## src/rtl/vga_pkg.sv

```systemverilog
// Shared VGA timing defaults, capture FSM encoding and pixel layout for the capture path
// and the display driver.
package vga_pkg;

    localparam int H_SYNC_PULSE_DEF = 96;
    localparam int HDE_START_DEF    = 144;
    localparam int H_ACTIVE_DEF     = 640;
    localparam int VDE_START_DEF    = 35;
    localparam int V_ACTIVE_DEF     = 480;
    localparam int CAP_FIFO_DEPTH_DEF = 4;

    typedef enum logic [1:0] {
        WAIT_INIT  = 2'd0,
        WAIT_VSYNC = 2'd1,
        CAPTURE    = 2'd2,
        DROP       = 2'd3
    } cap_state_t;

    typedef struct packed {
        logic [4:0] r;
        logic [5:0] g;
        logic [4:0] b;
    } rgb565_t;

endpackage

```

## src/rtl/vga_cap_fifo.sv

```systemverilog
// Synchronous show-ahead word FIFO with a registered head; a pop and a push in the same
// cycle are both taken, so a full FIFO can accept a word while it is being drained.
module vga_cap_fifo
    import vga_pkg::*;
#(
    parameter int WIDTH = 32,
    parameter int DEPTH = CAP_FIFO_DEPTH_DEF
) (
    input  logic             clk,
    input  logic             rst,
    input  logic             push,
    input  logic [WIDTH-1:0] din,
    input  logic             pop,
    output logic [WIDTH-1:0] dout,
    output logic             full,
    output logic             empty
);

    localparam int AW = (DEPTH > 1) ? $clog2(DEPTH) : 1;

    logic [WIDTH-1:0] mem [DEPTH];
    logic [AW-1:0]    wr_ptr, rd_ptr, rd_ptr_nxt;
    logic [AW:0]      count, count_nxt;
    logic             do_push, do_pop, bypass;

    assign full    = (count == (AW+1)'(DEPTH));
    assign empty   = (count == '0);
    assign do_pop  = pop && !empty;
    assign do_push = push && (!full || do_pop);

    always_comb begin
        rd_ptr_nxt = rd_ptr + AW'(do_pop);
        count_nxt  = count + (AW+1)'(do_push) - (AW+1)'(do_pop);
        // the incoming word becomes the head only when nothing else is left
        bypass     = do_push && (wr_ptr == rd_ptr_nxt);
    end

    always_ff @(posedge clk) begin
        if (do_push) mem[wr_ptr] <= din;
    end

    always_ff @(posedge clk) begin
        if (rst) begin
            wr_ptr <= '0;
            rd_ptr <= '0;
            count  <= '0;
            dout   <= '0;
        end else begin
            wr_ptr <= wr_ptr + AW'(do_push);
            rd_ptr <= rd_ptr_nxt;
            count  <= count_nxt;
            if (count_nxt != '0) dout <= bypass ? din : mem[rd_ptr_nxt];
        end
    end

endmodule

```

## src/rtl/vga_capture.sv

```systemverilog
// Captures RGB565 video into 32-bit pixel pairs: pin to ddr_wren is 3 cycles; a full FIFO
// drops the word and skips the rest of the frame. Stats counters need VGA_CAP_STATS_EN.
module vga_capture
    import vga_pkg::*;
#(
    parameter int H_SYNC_PULSE = H_SYNC_PULSE_DEF,
    parameter int HDE_START    = HDE_START_DEF,
    parameter int H_ACTIVE     = H_ACTIVE_DEF,
    parameter int VDE_START    = VDE_START_DEF,
    parameter int V_ACTIVE     = V_ACTIVE_DEF,
    parameter int FIFO_DEPTH   = CAP_FIFO_DEPTH_DEF
) (
    input  logic        vga_clk,
    input  logic        rst,
    input  logic        ddr_init_done,
    input  logic        vga_hsync,
    input  logic        vga_vsync,
    input  logic [4:0]  vga_r,
    input  logic [5:0]  vga_g,
    input  logic [4:0]  vga_b,
    output logic [31:0] ddr_wr_data,
    output logic        ddr_wren,
    input  logic        ddr_wr_ready,
    output logic        vga_frame_sync,
    output logic        cap_overflow,
    output logic [15:0] frame_cnt,
    output logic [15:0] drop_cnt
);

    localparam logic [10:0] H_LO     = 11'(HDE_START);
    localparam logic [10:0] H_HI     = 11'(HDE_START + H_ACTIVE);
    localparam logic [9:0]  V_LO     = 10'(VDE_START);
    localparam logic [9:0]  V_HI     = 10'(VDE_START + V_ACTIVE);
    localparam logic [10:0] H_SYNC_W = 11'(H_SYNC_PULSE);

    logic       hs_q, hs_q2, vs_q, vs_q2, hs_fall, vs_fall, hs_rise;
    rgb565_t    pix_q, pix_q2, first_pix;
    logic [10:0] h_cnt, hs_low;
    logic [9:0]  v_cnt;
    logic        hs_low_vld, phase, active, word_done, push, drop, frame_start;
    logic        fifo_full, fifo_empty;
    cap_state_t  state, state_nxt;

    assign hs_fall = hs_q2 && !hs_q;
    assign vs_fall = vs_q2 && !vs_q;
    assign hs_rise = !hs_q2 && hs_q;

    // second register stage on pixels lines them up with h_cnt/v_cnt
    always_ff @(posedge vga_clk) begin
        if (rst) begin
            hs_q   <= 1'b0;
            hs_q2  <= 1'b0;
            vs_q   <= 1'b0;
            vs_q2  <= 1'b0;
            pix_q  <= '0;
            pix_q2 <= '0;
        end else begin
            hs_q   <= vga_hsync;
            hs_q2  <= hs_q;
            vs_q   <= vga_vsync;
            vs_q2  <= vs_q;
            pix_q  <= {vga_r, vga_g, vga_b};
            pix_q2 <= pix_q;
        end
    end

    always_ff @(posedge vga_clk) begin
        if (rst) begin
            h_cnt <= '0;
            v_cnt <= '0;
        end else begin
            if (hs_fall)            h_cnt <= '0;
            else if (h_cnt != '1)   h_cnt <= h_cnt + 11'd1;
            if (vs_fall)                     v_cnt <= '0;
            else if (hs_fall && v_cnt != '1) v_cnt <= v_cnt + 10'd1;
        end
    end

    assign active    = (h_cnt >= H_LO) && (h_cnt < H_HI) && (v_cnt >= V_LO) && (v_cnt < V_HI);
    assign word_done = (state == CAPTURE) && active && phase;
    assign push      = word_done && !fifo_full;
    assign drop      = word_done && fifo_full;

    always_ff @(posedge vga_clk) begin
        if (rst) begin
            phase     <= 1'b0;
            first_pix <= '0;
        end else if (hs_fall || vs_fall) begin
            phase <= 1'b0;
        end else if (state == CAPTURE && active) begin
            phase <= !phase;
            if (!phase) first_pix <= pix_q2;
        end
    end

    always_ff @(posedge vga_clk) begin
        if (rst) state <= WAIT_INIT;
        else     state <= state_nxt;
    end

    always_comb begin
        state_nxt   = state;
        frame_start = 1'b0;
        if (!ddr_init_done) begin
            state_nxt = WAIT_INIT;
        end else if (state == WAIT_INIT) begin
            state_nxt = WAIT_VSYNC;
        end else if (vs_fall) begin
            state_nxt   = CAPTURE;
            frame_start = 1'b1;
        end else if (state == CAPTURE && drop) begin
            state_nxt = DROP;
        end
    end

    assign vga_frame_sync = frame_start;

    // a drop in the last cycle of a frame still belongs to the frame being closed
    always_ff @(posedge vga_clk) begin
        if (rst)              cap_overflow <= 1'b0;
        else if (frame_start) cap_overflow <= 1'b0;
        else if (drop)        cap_overflow <= 1'b1;
    end

    vga_cap_fifo #(
        .WIDTH (32),
        .DEPTH (FIFO_DEPTH)
    ) u_fifo (
        .clk   (vga_clk),
        .rst   (rst),
        .push  (push),
        .din   ({first_pix, pix_q2}),
        .pop   (ddr_wr_ready),
        .dout  (ddr_wr_data),
        .full  (fifo_full),
        .empty (fifo_empty)
    );

    assign ddr_wren = !fifo_empty;

`ifdef VGA_CAP_STATS_EN
    logic [15:0] frame_q, drop_q;
    always_ff @(posedge vga_clk) begin
        if (rst) begin
            frame_q <= '0;
            drop_q  <= '0;
        end else begin
            frame_q <= frame_q + 16'(frame_start);
            drop_q  <= drop_q + 16'(drop);
        end
    end
    assign frame_cnt = frame_q;
    assign drop_cnt  = drop_q;
`else
    assign frame_cnt = '0;
    assign drop_cnt  = '0;
`endif

    // sync checker: measured hsync low width must match H_SYNC_PULSE
    always_ff @(posedge vga_clk) begin
        if (rst) begin
            hs_low     <= '0;
            hs_low_vld <= 1'b0;
        end else if (hs_fall) begin
            hs_low     <= 11'd1;
            hs_low_vld <= 1'b1;
        end else if (!hs_q && hs_low != '1) begin
            hs_low <= hs_low + 11'd1;
        end
    end

    hsync_width_chk: assert property (@(posedge vga_clk) disable iff (rst)
        (hs_rise && hs_low_vld) |-> (hs_low == H_SYNC_W));

endmodule

```

## config.mk

```make
export PLATFORM = ihp-sg13g2
export DESIGN_NAME = vga_capture
export DESIGN_NICKNAME = d
export VERILOG_FILES = /design/src/rtl/vga_pkg.sv /design/src/rtl/vga_cap_fifo.sv /design/src/rtl/vga_capture.sv
export SDC_FILE = /design/constraint.sdc
export NUM_CORES = 1
export LEC_CHECK = 0
export BUFFER_PORTS_ARGS = -buffer_cell sg13g2_buf_2
export CORE_UTILIZATION = 55
export DETAILED_ROUTE_END_ITERATION = 12
export PLACE_DENSITY = 0.77
export SETUP_SLACK_MARGIN = 0.5
export SYNTH_ARGS = -nofsm -noshare
export SYNTH_HDL_FRONTEND = slang
export SYNTH_SLANG_ARGS = --single-unit
export TNS_END_PERCENT = 50
```

## constraint.sdc

```tcl
create_clock -name vga_clk -period 1.75 [get_ports vga_clk]
set_input_delay 0.175 -clock vga_clk [delete_from_list [all_inputs] [get_ports vga_clk]]
set_output_delay 0.175 -clock vga_clk [all_outputs]
set_load 0.005 [all_outputs]
```

## ihp-sg13g2_excerpts/config.mk

```make
# Some lines of ihp-sg13g2/config.mk
# A value set with ?= is a default, which the design's own settings replace.
export DONT_USE_CELLS += \
sg13g2_lgcp_1 \
sg13g2_sighold \
sg13g2_slgcp_1 \
sg13g2_dfrbp_2
export MIN_ROUTING_LAYER    ?= Metal2
export MAX_ROUTING_LAYER    ?= Metal5
```

## ihp-sg13g2_excerpts/tech.lef

```lef
# Some lines of ihp-sg13g2/lef/sg13g2_tech.lef
LAYER Metal1
  TYPE ROUTING ;
  DIRECTION HORIZONTAL ;
  PITCH 0.42 ;
  WIDTH 0.16 ;
END Metal1
LAYER Metal2
  TYPE ROUTING ;
  DIRECTION VERTICAL ;
  PITCH 0.48 ;
  WIDTH 0.20 ;
END Metal2
LAYER Metal3
  TYPE ROUTING ;
  DIRECTION HORIZONTAL ;
  PITCH 0.42 ;
  WIDTH 0.20 ;
END Metal3
LAYER Metal4
  TYPE ROUTING ;
  DIRECTION VERTICAL ;
  PITCH 0.48 ;
  WIDTH 0.20 ;
END Metal4
LAYER Metal5
  TYPE ROUTING ;
  DIRECTION HORIZONTAL ;
  PITCH 0.42 ;
  WIDTH 0.20 ;
END Metal5
# Some lines of ihp-sg13g2/lef/sg13g2_stdcell.lef
SITE CoreSite
  CLASS CORE ;
  SIZE 0.48 BY 3.78 ;
END CoreSite
```

## ihp-sg13g2_excerpts/setRC.tcl

```tcl
# Some lines of ihp-sg13g2/setRC.tcl
# kohm/um and pF/um, for estimates until the routed wires are extracted.
set_layer_rc -layer Metal2 -resistance 2.53519E-03 -capacitance 1.69121E-04
set_layer_rc -layer Metal3 -resistance 1.54329E-03 -capacitance 1.82832E-04
set_layer_rc -layer Metal4 -resistance 6.31424E-04 -capacitance 1.66454E-04
set_layer_rc -layer Metal5 -resistance 6.84051E-04 -capacitance 8.57431E-05
set_wire_rc -signal -resistance 2.07259E-03 -capacitance 1.73072E-04
set_wire_rc -clock -resistance 2.48603E-03 -capacitance 1.44812E-04
```

## ihp-sg13g2_excerpts/cells.lib

```liberty
/* Parts of the Liberty data used for synthesis and timing (excerpt, values as in the source). It
   holds, for a selection of cell families, the type with the most instances after synthesis (run
   1). It also covers part of the worst setup path after synthesis (run 1). Some of that path's arcs
   have their delay table, with only the index points near the path's slews and loads. Where several
   tables fit an arc's edges, the slowest sets its delay; tables that set no delay on this path are
   left out. The other tables are samples, cut to their first index points. Other cells, attributes
   and tables are omitted. */
/* ihp-sg13g2/lib/sg13g2_stdcell_typ_1p20V_25C.lib */
library (sg13g2_stdcell_typ_1p20V_25C) {
  delay_model : table_lookup;
  capacitive_load_unit (1,pf);
  leakage_power_unit : "1pW";
  time_unit : "1ns";
  voltage_unit : "1V";
  nom_temperature : 25;
  nom_voltage : 1.2;
  operating_conditions (sg13g2_stdcell_typ_1p20V_25C) {
    process : 1;
    temperature : 25;
    voltage : 1.2;
  }
  power_lut_template (POWER_7x7ds1) {
    variable_1 : input_transition_time;
    variable_2 : total_output_net_capacitance;
  }
  lu_table_template (TIMING_DELAY_7x7ds1) {
    variable_1 : input_net_transition;
    variable_2 : total_output_net_capacitance;
  }
  power_lut_template (passive_POWER_7x1ds1) {
    variable_1 : input_transition_time;
  }
  cell (sg13g2_a221oi_1) {
    area : 14.5152;
    pin (Y) {
      direction : "output";
      function : "!((A1*A2)+(B1*B2)+C1)";
      timing () {
        related_pin : "B2";
        timing_sense : negative_unate;
        timing_type : combinational;
        when : "(A1 * !A2 * B1 * !C1)";
        cell_rise (TIMING_DELAY_7x7ds1) {
          index_1 ("0.0186, 0.0966");
          index_2 ("0.001, 0.0234");
          values ( \
            "0.107336, 0.3069", \
            "0.136267, 0.33759" \
          );
        }
      }
    }
    pin (A1) {
      direction : "input";
      capacitance : 0.00296655;
    }
    pin (A2) {
      direction : "input";
      capacitance : 0.00300247;
    }
    pin (B1) {
      direction : "input";
      capacitance : 0.00292453;
    }
    pin (B2) {
      direction : "input";
      capacitance : 0.00302059;
    }
    pin (C1) {
      direction : "input";
      capacitance : 0.0028559;
    }
  }
  cell (sg13g2_and3_1) {
    area : 12.7008;
    pin (X) {
      direction : "output";
      function : "(A*B*C)";
      timing () {
        related_pin : "C";
        timing_sense : positive_unate;
        timing_type : combinational;
        cell_rise (TIMING_DELAY_7x7ds1) {
          index_1 ("0.0966, 0.174");
          index_2 ("0.001, 0.0234, 0.039");
          values ( \
            "0.132, 0.208011, 0.252019", \
            "0.152779, 0.230248, 0.274508" \
          );
        }
      }
    }
    pin (A) {
      direction : "input";
      capacitance : 0.00253572;
    }
    pin (B) {
      direction : "input";
      capacitance : 0.00251441;
    }
    pin (C) {
      direction : "input";
      capacitance : 0.00252248;
    }
  }
  cell (sg13g2_buf_1) {
    area : 7.2576;
    cell_leakage_power : 110.317;
    pin (X) {
      direction : "output";
      function : "A";
    }
    pin (A) {
      direction : "input";
      capacitance : 0.00226339;
    }
  }
  cell (sg13g2_buf_4) {
    area : 14.5152;
    pin (X) {
      direction : "output";
      function : "A";
      timing () {
        related_pin : "A";
        timing_sense : positive_unate;
        timing_type : combinational;
        cell_fall (TIMING_DELAY_7x7ds1) {
          index_1 ("0.0186, 0.0966, 0.174");
          index_2 ("0.001, 0.0936");
          values ( \
            "0.0624446, 0.126646", \
            "0.0998451, 0.165055", \
            "0.124525, 0.191821" \
          );
        }
      }
    }
    pin (A) {
      direction : "input";
      capacitance : 0.00370215;
    }
  }
  cell (sg13g2_dfrbpq_1) {
    area : 48.9888;
    cell_leakage_power : 510.516;
    pin (Q) {
      direction : "output";
      function : "IQ";
      timing () {
        related_pin : "CLK";
        timing_sense : non_unate;
        timing_type : rising_edge;
        cell_fall (TIMING_DELAY_7x7ds1) {
          index_1 ("0.0186, 0.0966");
          index_2 ("0.001, 0.0234");
          values ( \
            "0.154285, 0.209118", \
            "0.191894, 0.246853" \
          );
        }
      }
    }
    pin (CLK) {
      direction : "input";
      capacitance : 0.00276968;
      internal_power () {
        rise_power (passive_POWER_7x1ds1) {
          index_1 ("0.0186, 0.0966");
          values ( \
            "0.0110468, 0.0106605" \
          );
        }
      }
    }
    pin (D) {
      direction : "input";
      capacitance : 0.00141962;
    }
    pin (RESET_B) {
      direction : "input";
      capacitance : 0.00508666;
    }
    ff (IQ,IQN) {
      clear : "RESET_B'";
      clocked_on : "CLK";
      next_state : "D";
    }
  }
  cell (sg13g2_mux2_1) {
    area : 18.144;
    cell_leakage_power : 246.339;
    pin (X) {
      direction : "output";
      function : "(!S*A0)+(S*A1)";
      internal_power () {
        related_pin : "S";
        rise_power (POWER_7x7ds1) {
          index_1 ("0.0186, 0.0966");
          index_2 ("0.001, 0.0234, 0.039");
          values ( \
            "0.00907677, 0.00945737, 0.00948487", \
            "0.00898543, 0.00934673, 0.00940513" \
          );
        }
      }
    }
    pin (A0) {
      direction : "input";
      capacitance : 0.00278055;
    }
    pin (A1) {
      direction : "input";
      capacitance : 0.00288461;
    }
    pin (S) {
      direction : "input";
      capacitance : 0.00505031;
    }
  }
  cell (sg13g2_nand2_1) {
    area : 7.2576;
    pin (Y) {
      direction : "output";
      function : "!(A*B)";
      timing () {
        related_pin : "B";
        timing_sense : negative_unate;
        timing_type : combinational;
        cell_rise (TIMING_DELAY_7x7ds1) {
          index_1 ("0.0186, 0.0966");
          index_2 ("0.001, 0.0234");
          values ( \
            "0.0264791, 0.090237", \
            "0.0522366, 0.133473" \
          );
        }
      }
    }
    pin (A) {
      direction : "input";
      capacitance : 0.00288593;
    }
    pin (B) {
      direction : "input";
      capacitance : 0.00297812;
    }
  }
  cell (sg13g2_or3_1) {
    area : 12.7008;
    pin (X) {
      direction : "output";
      function : "(A+B+C)";
      timing () {
        related_pin : "A";
        timing_sense : positive_unate;
        timing_type : combinational;
        cell_fall (TIMING_DELAY_7x7ds1) {
          index_1 ("0.0186, 0.0966, 0.174");
          index_2 ("0.001, 0.0234");
          values ( \
            "0.132965, 0.207909", \
            "0.159973, 0.235072", \
            "0.178827, 0.255109" \
          );
        }
      }
    }
    pin (A) {
      direction : "input";
      capacitance : 0.00259423;
    }
    pin (B) {
      direction : "input";
      capacitance : 0.00252763;
    }
    pin (C) {
      direction : "input";
      capacitance : 0.00240308;
    }
  }
  cell (sg13g2_xor2_1) {
    area : 14.5152;
    pin (X) {
      direction : "output";
      function : "(A^B)";
      timing () {
        related_pin : "B";
        timing_sense : positive_unate;
        timing_type : combinational;
        when : "!A";
        cell_rise (TIMING_DELAY_7x7ds1) {
          index_1 ("0.0186, 0.0966");
          index_2 ("0.001, 0.0234");
          values ( \
            "0.0748588, 0.203347", \
            "0.106176, 0.236836" \
          );
        }
      }
    }
    pin (A) {
      direction : "input";
      capacitance : 0.00574527;
    }
    pin (B) {
      direction : "input";
      capacitance : 0.00513561;
    }
  }
}
```

Use of the excerpt's cells after synthesis (run 1).
Cells by type: dfrbpq_1 (number 244, area of all instances 11953.3 um^2); mux2_1 (number 145, area of all instances 2630.9 um^2); buf_1 (number 81, area of all instances 587.9 um^2); nand2_1 (number 43, area of all instances 312.1 um^2); a221oi_1 (number 31, area of all instances 450.0 um^2); buf_4 (number 9, area of all instances 130.6 um^2); xor2_1 (number 7, area of all instances 101.6 um^2); and3_1 (number 5, area of all instances 63.5 um^2); or3_1 (number 1, area of all instances 12.7 um^2); other types (25) (number 322, area of all instances 4140.5 um^2); total (number 888, area of all instances 20383.0 um^2).

Cell delays on the worst setup path before layout (run 1). Ideal clock, no wire load.

Kind: register to register. Launch clock arrival: 0.0000 ns.

Arcs: dfrbpq_1 (timing arc CLK->Q, edges rise->fall, input slew 0.0000 ns, fanout 1, output load 0.0036 pF, cell delay 0.1515 ns); buf_4 (timing arc A->X, edges fall->fall, input slew 0.0218 ns, fanout 8, output load 0.0218 pF, cell delay 0.0784 ns); or3_1 (timing arc A->X, edges fall->fall, input slew 0.0316 ns, fanout 1, output load 0.0036 pF, cell delay 0.1460 ns); buf_4 (timing arc A->X, edges fall->fall, input slew 0.0360 ns, fanout 4, output load 0.0138 pF, cell delay 0.0797 ns); nand2_1 (timing arc B->Y, edges fall->rise, input slew 0.0263 ns, fanout 1, output load 0.0052 pF, cell delay 0.0413 ns); xor2_1 (timing arc B->X, edges rise->rise, input slew 0.0359 ns, fanout 1, output load 0.0087 pF, cell delay 0.1262 ns); buf_8 (timing arc A->X, edges rise->rise, input slew 0.1010 ns, fanout 7, output load 0.0427 pF, cell delay 0.1117 ns); xor2_1 (timing arc B->X, edges rise->rise, input slew 0.0379 ns, fanout 3, output load 0.0082 pF, cell delay 0.1242 ns); and3_1 (timing arc C->X, edges rise->rise, input slew 0.0971 ns, fanout 1, output load 0.0087 pF, cell delay 0.1583 ns); buf_8 (timing arc A->X, edges rise->rise, input slew 0.0578 ns, fanout 4, output load 0.0292 pF, cell delay 0.0860 ns); buf_8 (timing arc A->X, edges rise->rise, input slew 0.0297 ns, fanout 10, output load 0.0310 pF, cell delay 0.0730 ns); a21oi_1 (timing arc A2->Y, edges rise->fall, input slew 0.0293 ns, fanout 1, output load 0.0030 pF, cell delay 0.0560 ns); a221oi_1 (timing arc B2->Y, edges fall->rise, input slew 0.0487 ns, fanout 1, output load 0.0014 pF, cell delay 0.1222 ns).

Data arrival time: 1.3546 ns. Required time: 1.6118 ns. Setup slack: 0.2572 ns.

==> metrics, run 1 <==
clock buffer depth 3; fraction of layout cells with a size suffix above 1 between 10% and 20%; chip width between 200 and 250 um; Worst-Skew Late Latency approximately 290 ps; register area share after synthesis between 50 and 60%; HPWL after detailed placement ~23000 um; top post-synthesis cells by area dfrbpq_1 (59%), mux2_1 (13%), mux4_1 (6.0%); status finished clean; RSZ-0062 raised after global routing true; HP Start vga_r[3]; fin cells 1275; clock slew at reported path FFs ~20 ps; # rows 50; Starting DRT DRC Count around 260; # IOs just under 90; Hold Crit Class input pin to register; DR vias 6959; initial antenna violation count 0; leading area contributor after synthesis dfrbpq_1; Multi-input gate area between 0.006 and 0.007 mm^2; CTS tree built; worst vdd ir around 7.3 mV; grt total ovfl 0; Area Growth Syn to Fin 25.8%; Final Hold Fails 0; reg-to-reg critical path startpoint h_cnt[5]; DRC Markers 0; Placement Setup Slack -9.95 ps; Avg Inst Size Synth roughly 23 um^2; Final Worst Setup Slack between 150 and 200 ps; pwr/cell area between 400 and 500 mW/mm^2; setup slack, reg-to-reg 160 ps; Worst-Margin Slew about 230 ps; Critical Path AT approximately 1800 ps; Req. time, crit path roughly 1900 ps; Metal4 routed WL 354 um; Critical Path End Type register; # fillers 1464; Cells after Synth around 890; Tap Count 0; I/O Buffers 56; gr usage total under 10%; Initial Utilization a little under three fifths; worst r2r dst u_fifo.mem[3][16]; post-DR vias/cell approximately 5.5; DRT Pass-1 Iters 4; Post-Route Skew 6.18 ps; worst r2r path cells 11; Leak around 0.87 uW; Placed Cells roughly 1.2k; Metal3 routed WL between 10000 and 15000 um; number of stages on the worst setup path 11; CTS sink cnt 244; critical path's slowest cell dfrbpq_2; gpl congestion roughly 0.50; maxcap violations 0; FF+latch area 0.0120 mm^2; Routed Antenna Nets 0; tightest hold margin 36.7 ps; critical-path cell list nor3_2, buf_1, o21ai_1, nand4_1, nor3_2, buf_8, buf_1, nand3_1, buf_8, buf_1, mux2_1; final core occ between 70% and 80%; Final Cycle Share between 90% and 100%; crit path max fanout 6; post-layout min period around 1600 ps; first-pass GRT wire length ~51000 um; final slew viol count 0; Hold Path Cell Cnt 2; max frequency ~630 MHz; synthesis-stage register bit count 244; post-synth cell types 34; PnR Total Power roughly 12000 uW; buffer and inverter count on the worst path 5; CTS H-tree lvls 3; Layout Nets around 1.3k; Synth top area share 58.6%; root buffer cell buf_8; CP startpoint kind register; Routed wire per std cell roughly 26 um; Ys Warns 1; DIE AREA between 0.05 and 0.06 mm^2; max-fanout violation count 0; Post-Syn Area 0.0204 mm^2; slew margin rel. roughly 90%; Die Y-Extent roughly 230 um; crit-path max cell delay approximately 190 ps; most frequent cells in the layout tiehi (244), dfrbpq_1 (235), mux2_1 (145); Metal2 wire length roughly 19000 um; commonest non-fill, non-tap cell in the layout tiehi; critical path class register to register; largest net degree at the start of global routing 9; Crit path top cell by count buf_1; Num CTS Buffers 40; final WL 33100 um; setup violators final 0; core area roughly 0.036 mm^2; hold endpoint pix_q[14]; delay-heaviest family, CP simple AND/OR/NAND/NOR gates; vias in the first global route about 7.4k; Antenna Cells 0
-- worst reg2reg max path, stage by stage, from the launching register on --
cell and delay (ps):
dfrbpq_2 190, nor3_2 40, buf_1 70, o21ai_1 90, nand4_1 170, nor3_2 190
buf_8 120, buf_1 70, nand3_1 130, buf_8 140, buf_1 100, mux2_1 150
-- synth_stat cells --
library cell,count
a21o_1,4
a21oi_1,46
a221oi_1,31
and2_1,3
and3_1,5
and4_1,4
buf_1,81
buf_16,3
buf_2,15
buf_4,9
buf_8,16
dfrbpq_1,244
inv_1,43
mux2_1,145
mux4_1,32
nand2_1,43
nand2b_1,7
nand2b_2,1
nand3_1,10
nand3b_1,1
nand4_1,4
nor2_1,32
nor2_2,1
nor2b_1,58
nor3_1,14
nor3_2,4
nor4_1,4
o21ai_1,2
or2_1,2
or3_1,1
tiehi,1
tielo,1
xnor2_1,14
xor2_1,7
-- layer usage --
metal,up-vias,global-route usage (%),share of wire [%]
Metal1,3766,-,-
Metal2,3105,20.7,57
Metal3,88,13.4,42
Metal4,0,0.101,1.1
Metal5,-,0,0
-- state kept, by name, summed over array words and instances (netlist names) --
signal,flops
u_fifo.mem,128
u_fifo.dout,32
first_pix,16
pix_q2,16
pix_q,16
h_cnt,11
v_cnt,10
u_fifo.count,3
state,2
u_fifo.rd_ptr,2
u_fifo.wr_ptr,2
cap_overflow,1
hs_q,1
hs_q2,1
phase,1
vs_q,1
vs_q2,1
-- power by group --
part,internal [uW],switching (uW)
sequential,7610,25.8
combinational,52.1,121
clock,3030,1570
-- timing repair --
action,4_1_cts,5_1_grt
endpoints found under the setup margin,183,191
hold buffers,0,6
pin swaps,15,23
gates resized for setup,84,41
endpoints found under the hold margin,0,6
setup buffers,34,12
-- final cells by class --
class | instances | area share [%]
Multi-Input combinational cell | 475 | 27.1
Tie cell | 276 | 7.81
Sequential cell | 244 | 46.7
Clock buffer | 41 | 6.49
Inverter | 43 | 0.913
Timing Repair Buffer | 195 | 10.9
Clock inverter | 1 | 0.0425
-- cells by family (layout without fill, tap and decap cells) --
group | count (synthesis) | after routing | share of synthesized area [%]
DFF | 244 | 244 | 58.6
and+or+nand+nor | 194 | 194 | 8.45
muxes | 177 | 177 | 18.9
buffers and inverters | 167 | 280 | 7.86
AOI/OAI and AO/OA | 83 | 83 | 4.59
xor gates and xnor gates | 21 | 21 | 1.50
other | 2 | 276 | 0.0712
-- metrics by stage --
stage / area [um^2] / TNS, ps
after floorplan: 22400 / 0
after global placement: 22500 / 0
after detailed placement: 22500 / -9.95
after CTS: 25200 / 0
after global routing: 25600 / 0
final: 25600 / 0
-- worst max path at each step --
stage / start / end / slack [ps]
final: h_cnt[5] / u_fifo.mem[3][16] / 160
after global routing: h_cnt[5] / u_fifo.dout[17] / 10
after CTS: h_cnt[4] / u_fifo.dout[5] / 210
after detailed placement: h_cnt[6] / u_fifo.dout[5] / -10
after global placement: h_cnt[4] / u_fifo.mem[3][7] / 30
after floorplan: u_fifo.count[1] / u_fifo.dout[16] / 270
Note: power is estimated with default switching activity, not from simulation.
==> inputs of run 2 (changes only) <==
==> constraint.sdc (replaced) <==
create_clock -name vga_clk -period 1.8 [get_ports vga_clk]
set_input_delay 0.18 -clock vga_clk [delete_from_list [all_inputs] [get_ports vga_clk]]
set_output_delay 0.18 -clock vga_clk [all_outputs]
set_load 0.005 [all_outputs]
==> metrics, run 2 (synthesized netlist as in run 1, its figures left out) <==
post-route cell area 0.0259 mm^2 (+0.86%); Area Growth Syn to Fin 26.9%; worst r2r path cells 12 (+1); final slew viol count 0 (unchanged); grt total ovfl 0 (unchanged); Placement Setup Slack 22.8 ps (+32.7 ps); hold endpoint hs_q; Starting DRT DRC Count 363 (+38%); Critical Path AT 1820 ps (+60 ps); slew margin rel. 89.9% (-0.82 points); Final Worst Setup Slack 151 ps (-5.67 ps); clock slew at reported path FFs 30 ps (about the same); HPWL after detailed placement 23200 um (about the same); largest net degree at the start of global routing 9 (unchanged); placed cell area 0.0224 mm^2 (-0.32%); critical path class register to register; most frequent cells in the layout tiehi (244), dfrbpq_1 (233), mux2_1 (144); Final Hold Fails 0 (unchanged); vias in the first global route 7452 (+1.0%); reg-to-reg critical path startpoint u_fifo.count[0]; setup slack, reg-to-reg 150 ps (about the same); clock network fraction of total power 37.2% (about the same); post-DR vias/cell 5.52 (+1.1%); Internal 10400 uW (-2.8%); PnR Total Power 12100 uW (-2.7%); post-route setup TNS 0 ps (unchanged); Regs by FF count u_fifo.mem (128), u_fifo.dout (32); chip width 228 um (unchanged); maxcap violations 0 (unchanged); max-fanout violation count 0 (unchanged); Worst-Skew Late Latency 300 ps (about the same); gpl congestion 0.491 (-0.93%); status finished clean; max reg flops 128 (unchanged); CTS H-tree lvls 3 (unchanged); Routed wire per std cell 26.8 um (+3.2%); Hold Crit Class input pin to register; fin cells 1274 (-0.078%); Antenna Cells 0 (unchanged); DR vias 7027 (+0.98%); Num CTS Buffers 40 (unchanged); switch share 14.0% (+0.13 points); CTS tree built; clock buffer depth 3 (unchanged); Initial Utilization 56.2% (unchanged); Die Y-Extent 228 um (unchanged); setup violators final 0 (unchanged); post-layout min period 1650 ps (+55.7 ps); worst vdd ir 14.4 mV (+97%); combinational power share 1.3% (about the same); RSZ-0062 raised after global routing true; Placed Cells 1179 (-0.17%); first-pass GRT wire length 50500 um (-0.79%); core area 0.0363 mm^2 (unchanged); DRC Markers 0 (unchanged); final WL 34200 um (+3.1%); gr usage total 8.38% (about the same); pwr/cell area 467 mW/mm^2 (-3.5%); HP Start vga_hsync; Worst-Margin Slew 252 ps (+20.5 ps); I/O Buffers 56 (unchanged); CP startpoint kind register; # IOs 89 (unchanged); Hold Path Cell Cnt 2 (unchanged); DIE AREA 0.0518 mm^2 (unchanged); commonest non-fill, non-tap cell in the layout tiehi; root buffer cell buf_8; DRT Pass-1 Iters 4 (unchanged); Layout Nets 1296 (-0.077%); Psw 1690 uW (-1.8%); max frequency 606 MHz (-3.4%); Largest Register u_fifo.mem; CTS sink cnt 244 (unchanged); Tap Count 0 (unchanged); worst r2r dst u_fifo.dout[18]; # rows 50 (unchanged); Leak 0.870 uW (-0.40%); fraction of layout cells with a size suffix above 1 17.4% (+0.56 points); Post-Route Skew 7.99 ps (+1.81 ps); Critical Path End Type register; crit path max fanout 3 (-3); Req. time, crit path 1970 ps (+50 ps); Routed Antenna Nets 0 (unchanged); initial antenna violation count 0 (unchanged); Flop pwr share 61.5% (about the same); Final Cycle Share 91.6% (+0.56 points)
==> run 2: cell types whose count changed in the layout (fill, tap and decap cells not counted), moves of 4 or more <==
cell and change:
a21oi_1 +4, a21oi_2 -4, buf_16 +5, buf_4 -5, buf_8 +8, dlygate4sd3_1 -5
==> run 2: timing repair <==
action | CTS | global route
pin swaps | 23 | 15
setup buffers | 35 | 17
endpoints found under the setup margin | 181 | 190
hold buffers | 0 | 1
gates resized for setup | 101 | 57
cloned | 0 | 0
endpoints found under the hold margin | 0 | 1
==> run 2: power by group through the flow <==
| stage | sequential, uW | combinational [uW] | clock [uW] |
|---|---|---|---|
| after global placement | 7480 | 140 | 0 |
| after detailed placement | 7480 | 140 | 0 |
| after global routing | 7420 | 184 | 4710 |
| after floorplan | 7460 | 134 | 0 |
| final | 7420 | 159 | 4490 |
| after CTS | 7420 | 141 | 4530 |
==> run 2: worst max-delay path by stage <==
stage,from,end,depth (start not counted)
floorplan,u_fifo.count[1],u_fifo.dout[16],12
global placement,v_cnt[2],u_fifo.dout[12],10
detailed placement,v_cnt[6],u_fifo.dout[11],10
CTS,v_cnt[9],u_fifo.dout[30],10
global route,h_cnt[4],u_fifo.dout[10],10
finish,u_fifo.count[0],u_fifo.dout[18],12
==> run 2: layout make-up <==
type                       count  area, um^2
clock inverter                 1        10.9
clock buffer                  41        1660
multi-input combinational    475        6940
fill                        1429       10400
sequential                   244       12000
timing repair buffer         194        3030
inverter                      43         234
tie                          276        2000
==> run 2: stage by stage <==
stage          hold slack, ps  utilization, %
6_report                 37.7            71.3
5_1_grt                  1.55            71.3
4_1_cts                  16.6            69.0
3_5_place_dp              249            61.7
3_3_place_gp              248            61.7
2_1_floorplan             246               -
==> run 2: routing by layer <==
layer	wire length (um)	vias up	share of wire, %	global-route usage, %
Metal5	16	-	0.047	0
Metal2	19300	3129	57	21.2
Metal3	14000	132	41	13.1
Metal4	825	6	2.4	0.0761
Metal1	-	3760	-	-
==> run 2: critical path, stage by stage, from the launching register on <==
cell	delay (ps)
dfrbpq_2	180
or3_1	190
nand2_2	50
xor2_1	140
xor2_1	210
buf_1	130
buf_1	80
buf_1	80
buf_1	80
buf_1	80
and4_1	180
a21oi_2	50
a21oi_1	80
==> inputs of run 3 (changes only) <==
==> constraint.sdc (replaced) <==
create_clock -name vga_clk -period 2.1 [get_ports vga_clk]
set_input_delay 0.21 -clock vga_clk [delete_from_list [all_inputs] [get_ports vga_clk]]
set_output_delay 0.21 -clock vga_clk [all_outputs]
set_load 0.005 [all_outputs]
==> metrics, run 3 (synthesized netlist as in run 1, its figures left out) <==
tightest hold margin 66.2 ps (+28.5 ps); critical path's slowest cell dfrbpq_2; status finished clean; post-DR vias/cell 5.44 (-1.4%); Metal2 GRT Util 20.9% (-0.25 points); Antenna Cells 0 (unchanged); Routed Antenna Nets 0 (unchanged); crit path capture u_fifo.mem[1][22]; DR vias 6860 (-2.4%); Area Growth Syn to Fin 22.6%; setup slack, reg-to-reg 440 ps (+290 ps); slew margin rel. 89.8% (-0.13 points); Post-Route Skew 6.67 ps (-1.32 ps); reg-to-reg critical path startpoint h_cnt[4]; Num CTS Buffers 40 (unchanged); Final Worst Setup Slack 438 ps (+287 ps); Tap Count 0 (unchanged); commonest non-fill, non-tap cell in the layout tiehi; Final Hold Fails 0 (unchanged); setup violators final 0 (unchanged); clock buffer depth 3 (unchanged); Die Y-Extent 228 um (unchanged); core area 0.0363 mm^2 (unchanged); initial antenna violation count 0 (unchanged); root buffer cell buf_8; largest net degree at the start of global routing 9 (unchanged); RSZ-0062 raised after global routing true; pwr/cell area 414 mW/mm^2 (-11%); worst setup path startpoint h_cnt[4]; layer with the highest usage Metal2; post-route setup TNS 0 ps (unchanged); fraction of layout cells with a size suffix above 1 16.5% (-0.94 points); Leak 0.898 uW (+3.2%); CTS sink cnt 244 (unchanged); clock slew at reported path FFs 30 ps (about the same); first-pass GRT wire length 50000 um (-1.1%); Initial Utilization 56.2% (unchanged); Req. time, crit path 2270 ps (+300 ps); delay-heaviest family, CP buffers and inverters; max-fanout violation count 0 (unchanged); number of stages on the worst setup path 11 (-1); crit-path max cell delay 180 ps (-30 ps); DRC Markers 0 (unchanged); Starting DRT DRC Count 260 (-28%); worst vdd ir 7.67 mV (-47%); PnR Total Power 10300 uW (-14%); Critical Path AT 1830 ps (about the same); # IOs 89 (unchanged); max frequency 602 MHz (-0.77%); DRT Pass-1 Iters 4 (unchanged); Largest Register u_fifo.mem; Hold-fix buffers, CTS 0 (unchanged); crit path max fanout 8 (+5); critical-path cell list nor3_2, a21o_1, nand4_1, buf_2, nor3_2, buf_1, buf_2, nand3_1, buf_4, buf_8, mux2_1; most frequent cells in the layout tiehi (244), dfrbpq_1 (241), mux2_1 (144); final WL 32900 um (-3.6%); buffer and inverter count on the worst path 5 (unchanged); final slew viol count 0 (unchanged); Layout Nets 1284 (-0.93%); gr usage total 8.28% (-0.10 points); critical path class register to register; grt total ovfl 0 (unchanged); HPWL after detailed placement 23400 um (+0.78%); Regs by FF count u_fifo.mem (128), u_fifo.dout (32); post-layout min period 1660 ps (+12.7 ps); max reg flops 128 (unchanged); CP startpoint kind register; CTS tree built; DIE AREA 0.0518 mm^2 (unchanged); Hold Crit Class input pin to register; gpl congestion 0.492 (+0.26%); vias in the first global route 7166 (-3.8%); Worst-Margin Slew 255 ps (+3.28 ps); chip width 228 um (unchanged); grt Metal3 use 12.9% (-0.21 points); # rows 50 (unchanged); Metal4 GRT Util 0.127% (+0.051 points); Final Cycle Share 79.1% (-12 points); maxcap violations 0 (unchanged); CTS H-tree lvls 3 (unchanged); Critical Path End Type register; I/O Buffers 56 (unchanged); worst r2r path cells 11 (-1); worst r2r dst u_fifo.mem[1][22]; Placement Setup Slack 62.6 ps (+39.9 ps); Routed wire per std cell 26.1 um (-2.7%); Worst-Skew Late Latency 300 ps (about the same)
-- run 3: through the flow --
| stage | area [um^2] | util (%) | std cells |
|---|---|---|---|
| 2_1_floorplan | 22400 | - | 1162 |
| 6_report | 25000 | 68.9 | 1262 |
| 3_3_place_gp | 22100 | 61.0 | 1169 |
| 5_1_grt | 25000 | 68.9 | 1262 |
| 4_1_cts | 24300 | 67.0 | 1236 |
| 3_5_place_dp | 22100 | 61.0 | 1171 |
-- run 3: routing by layer --
layer	wire [um]	up-vias
Metal2	18600	3029
Metal3	13600	111
Metal1	-	3720
Metal4	717	0
Metal5	0	-
-- run 3: area by class of cell --
cell class,count,area [um^2]
repair buffers,182,2130
clock inverters,1,10.9
clock buffers,41,1660
inverters,43,236
flip-flops and latches,244,12000
fillers,1510,11300
tie cells,276,2000
multi-input cells,475,6990
-- run 3: worst min path at each step --
stage,start,to,slack [ps],cells after the start
global route,vga_g[0],pix_q[5],30,2
detailed placement,pix_q[5],pix_q2[5],250,1
floorplan,pix_q[0],pix_q2[0],250,1
CTS,vga_r[0],pix_q[11],40,2
global placement,pix_q[15],pix_q2[15],250,1
finish,vga_hsync,hs_q,70,2
-- run 3: timing repair --
item	CTS	global route
endpoints found under the setup margin	159	156
resized for setup	68	62
pin swaps	29	19
cloned	0	0
hold endpoints to repair	0	0
setup buffers	23	26
-- run 3: power by group --
part / switching, uW / internal (uW)
Combinational: 98.0 / 36.3
Sequential: 23.7 / 6340
Clock: 1320 / 2530
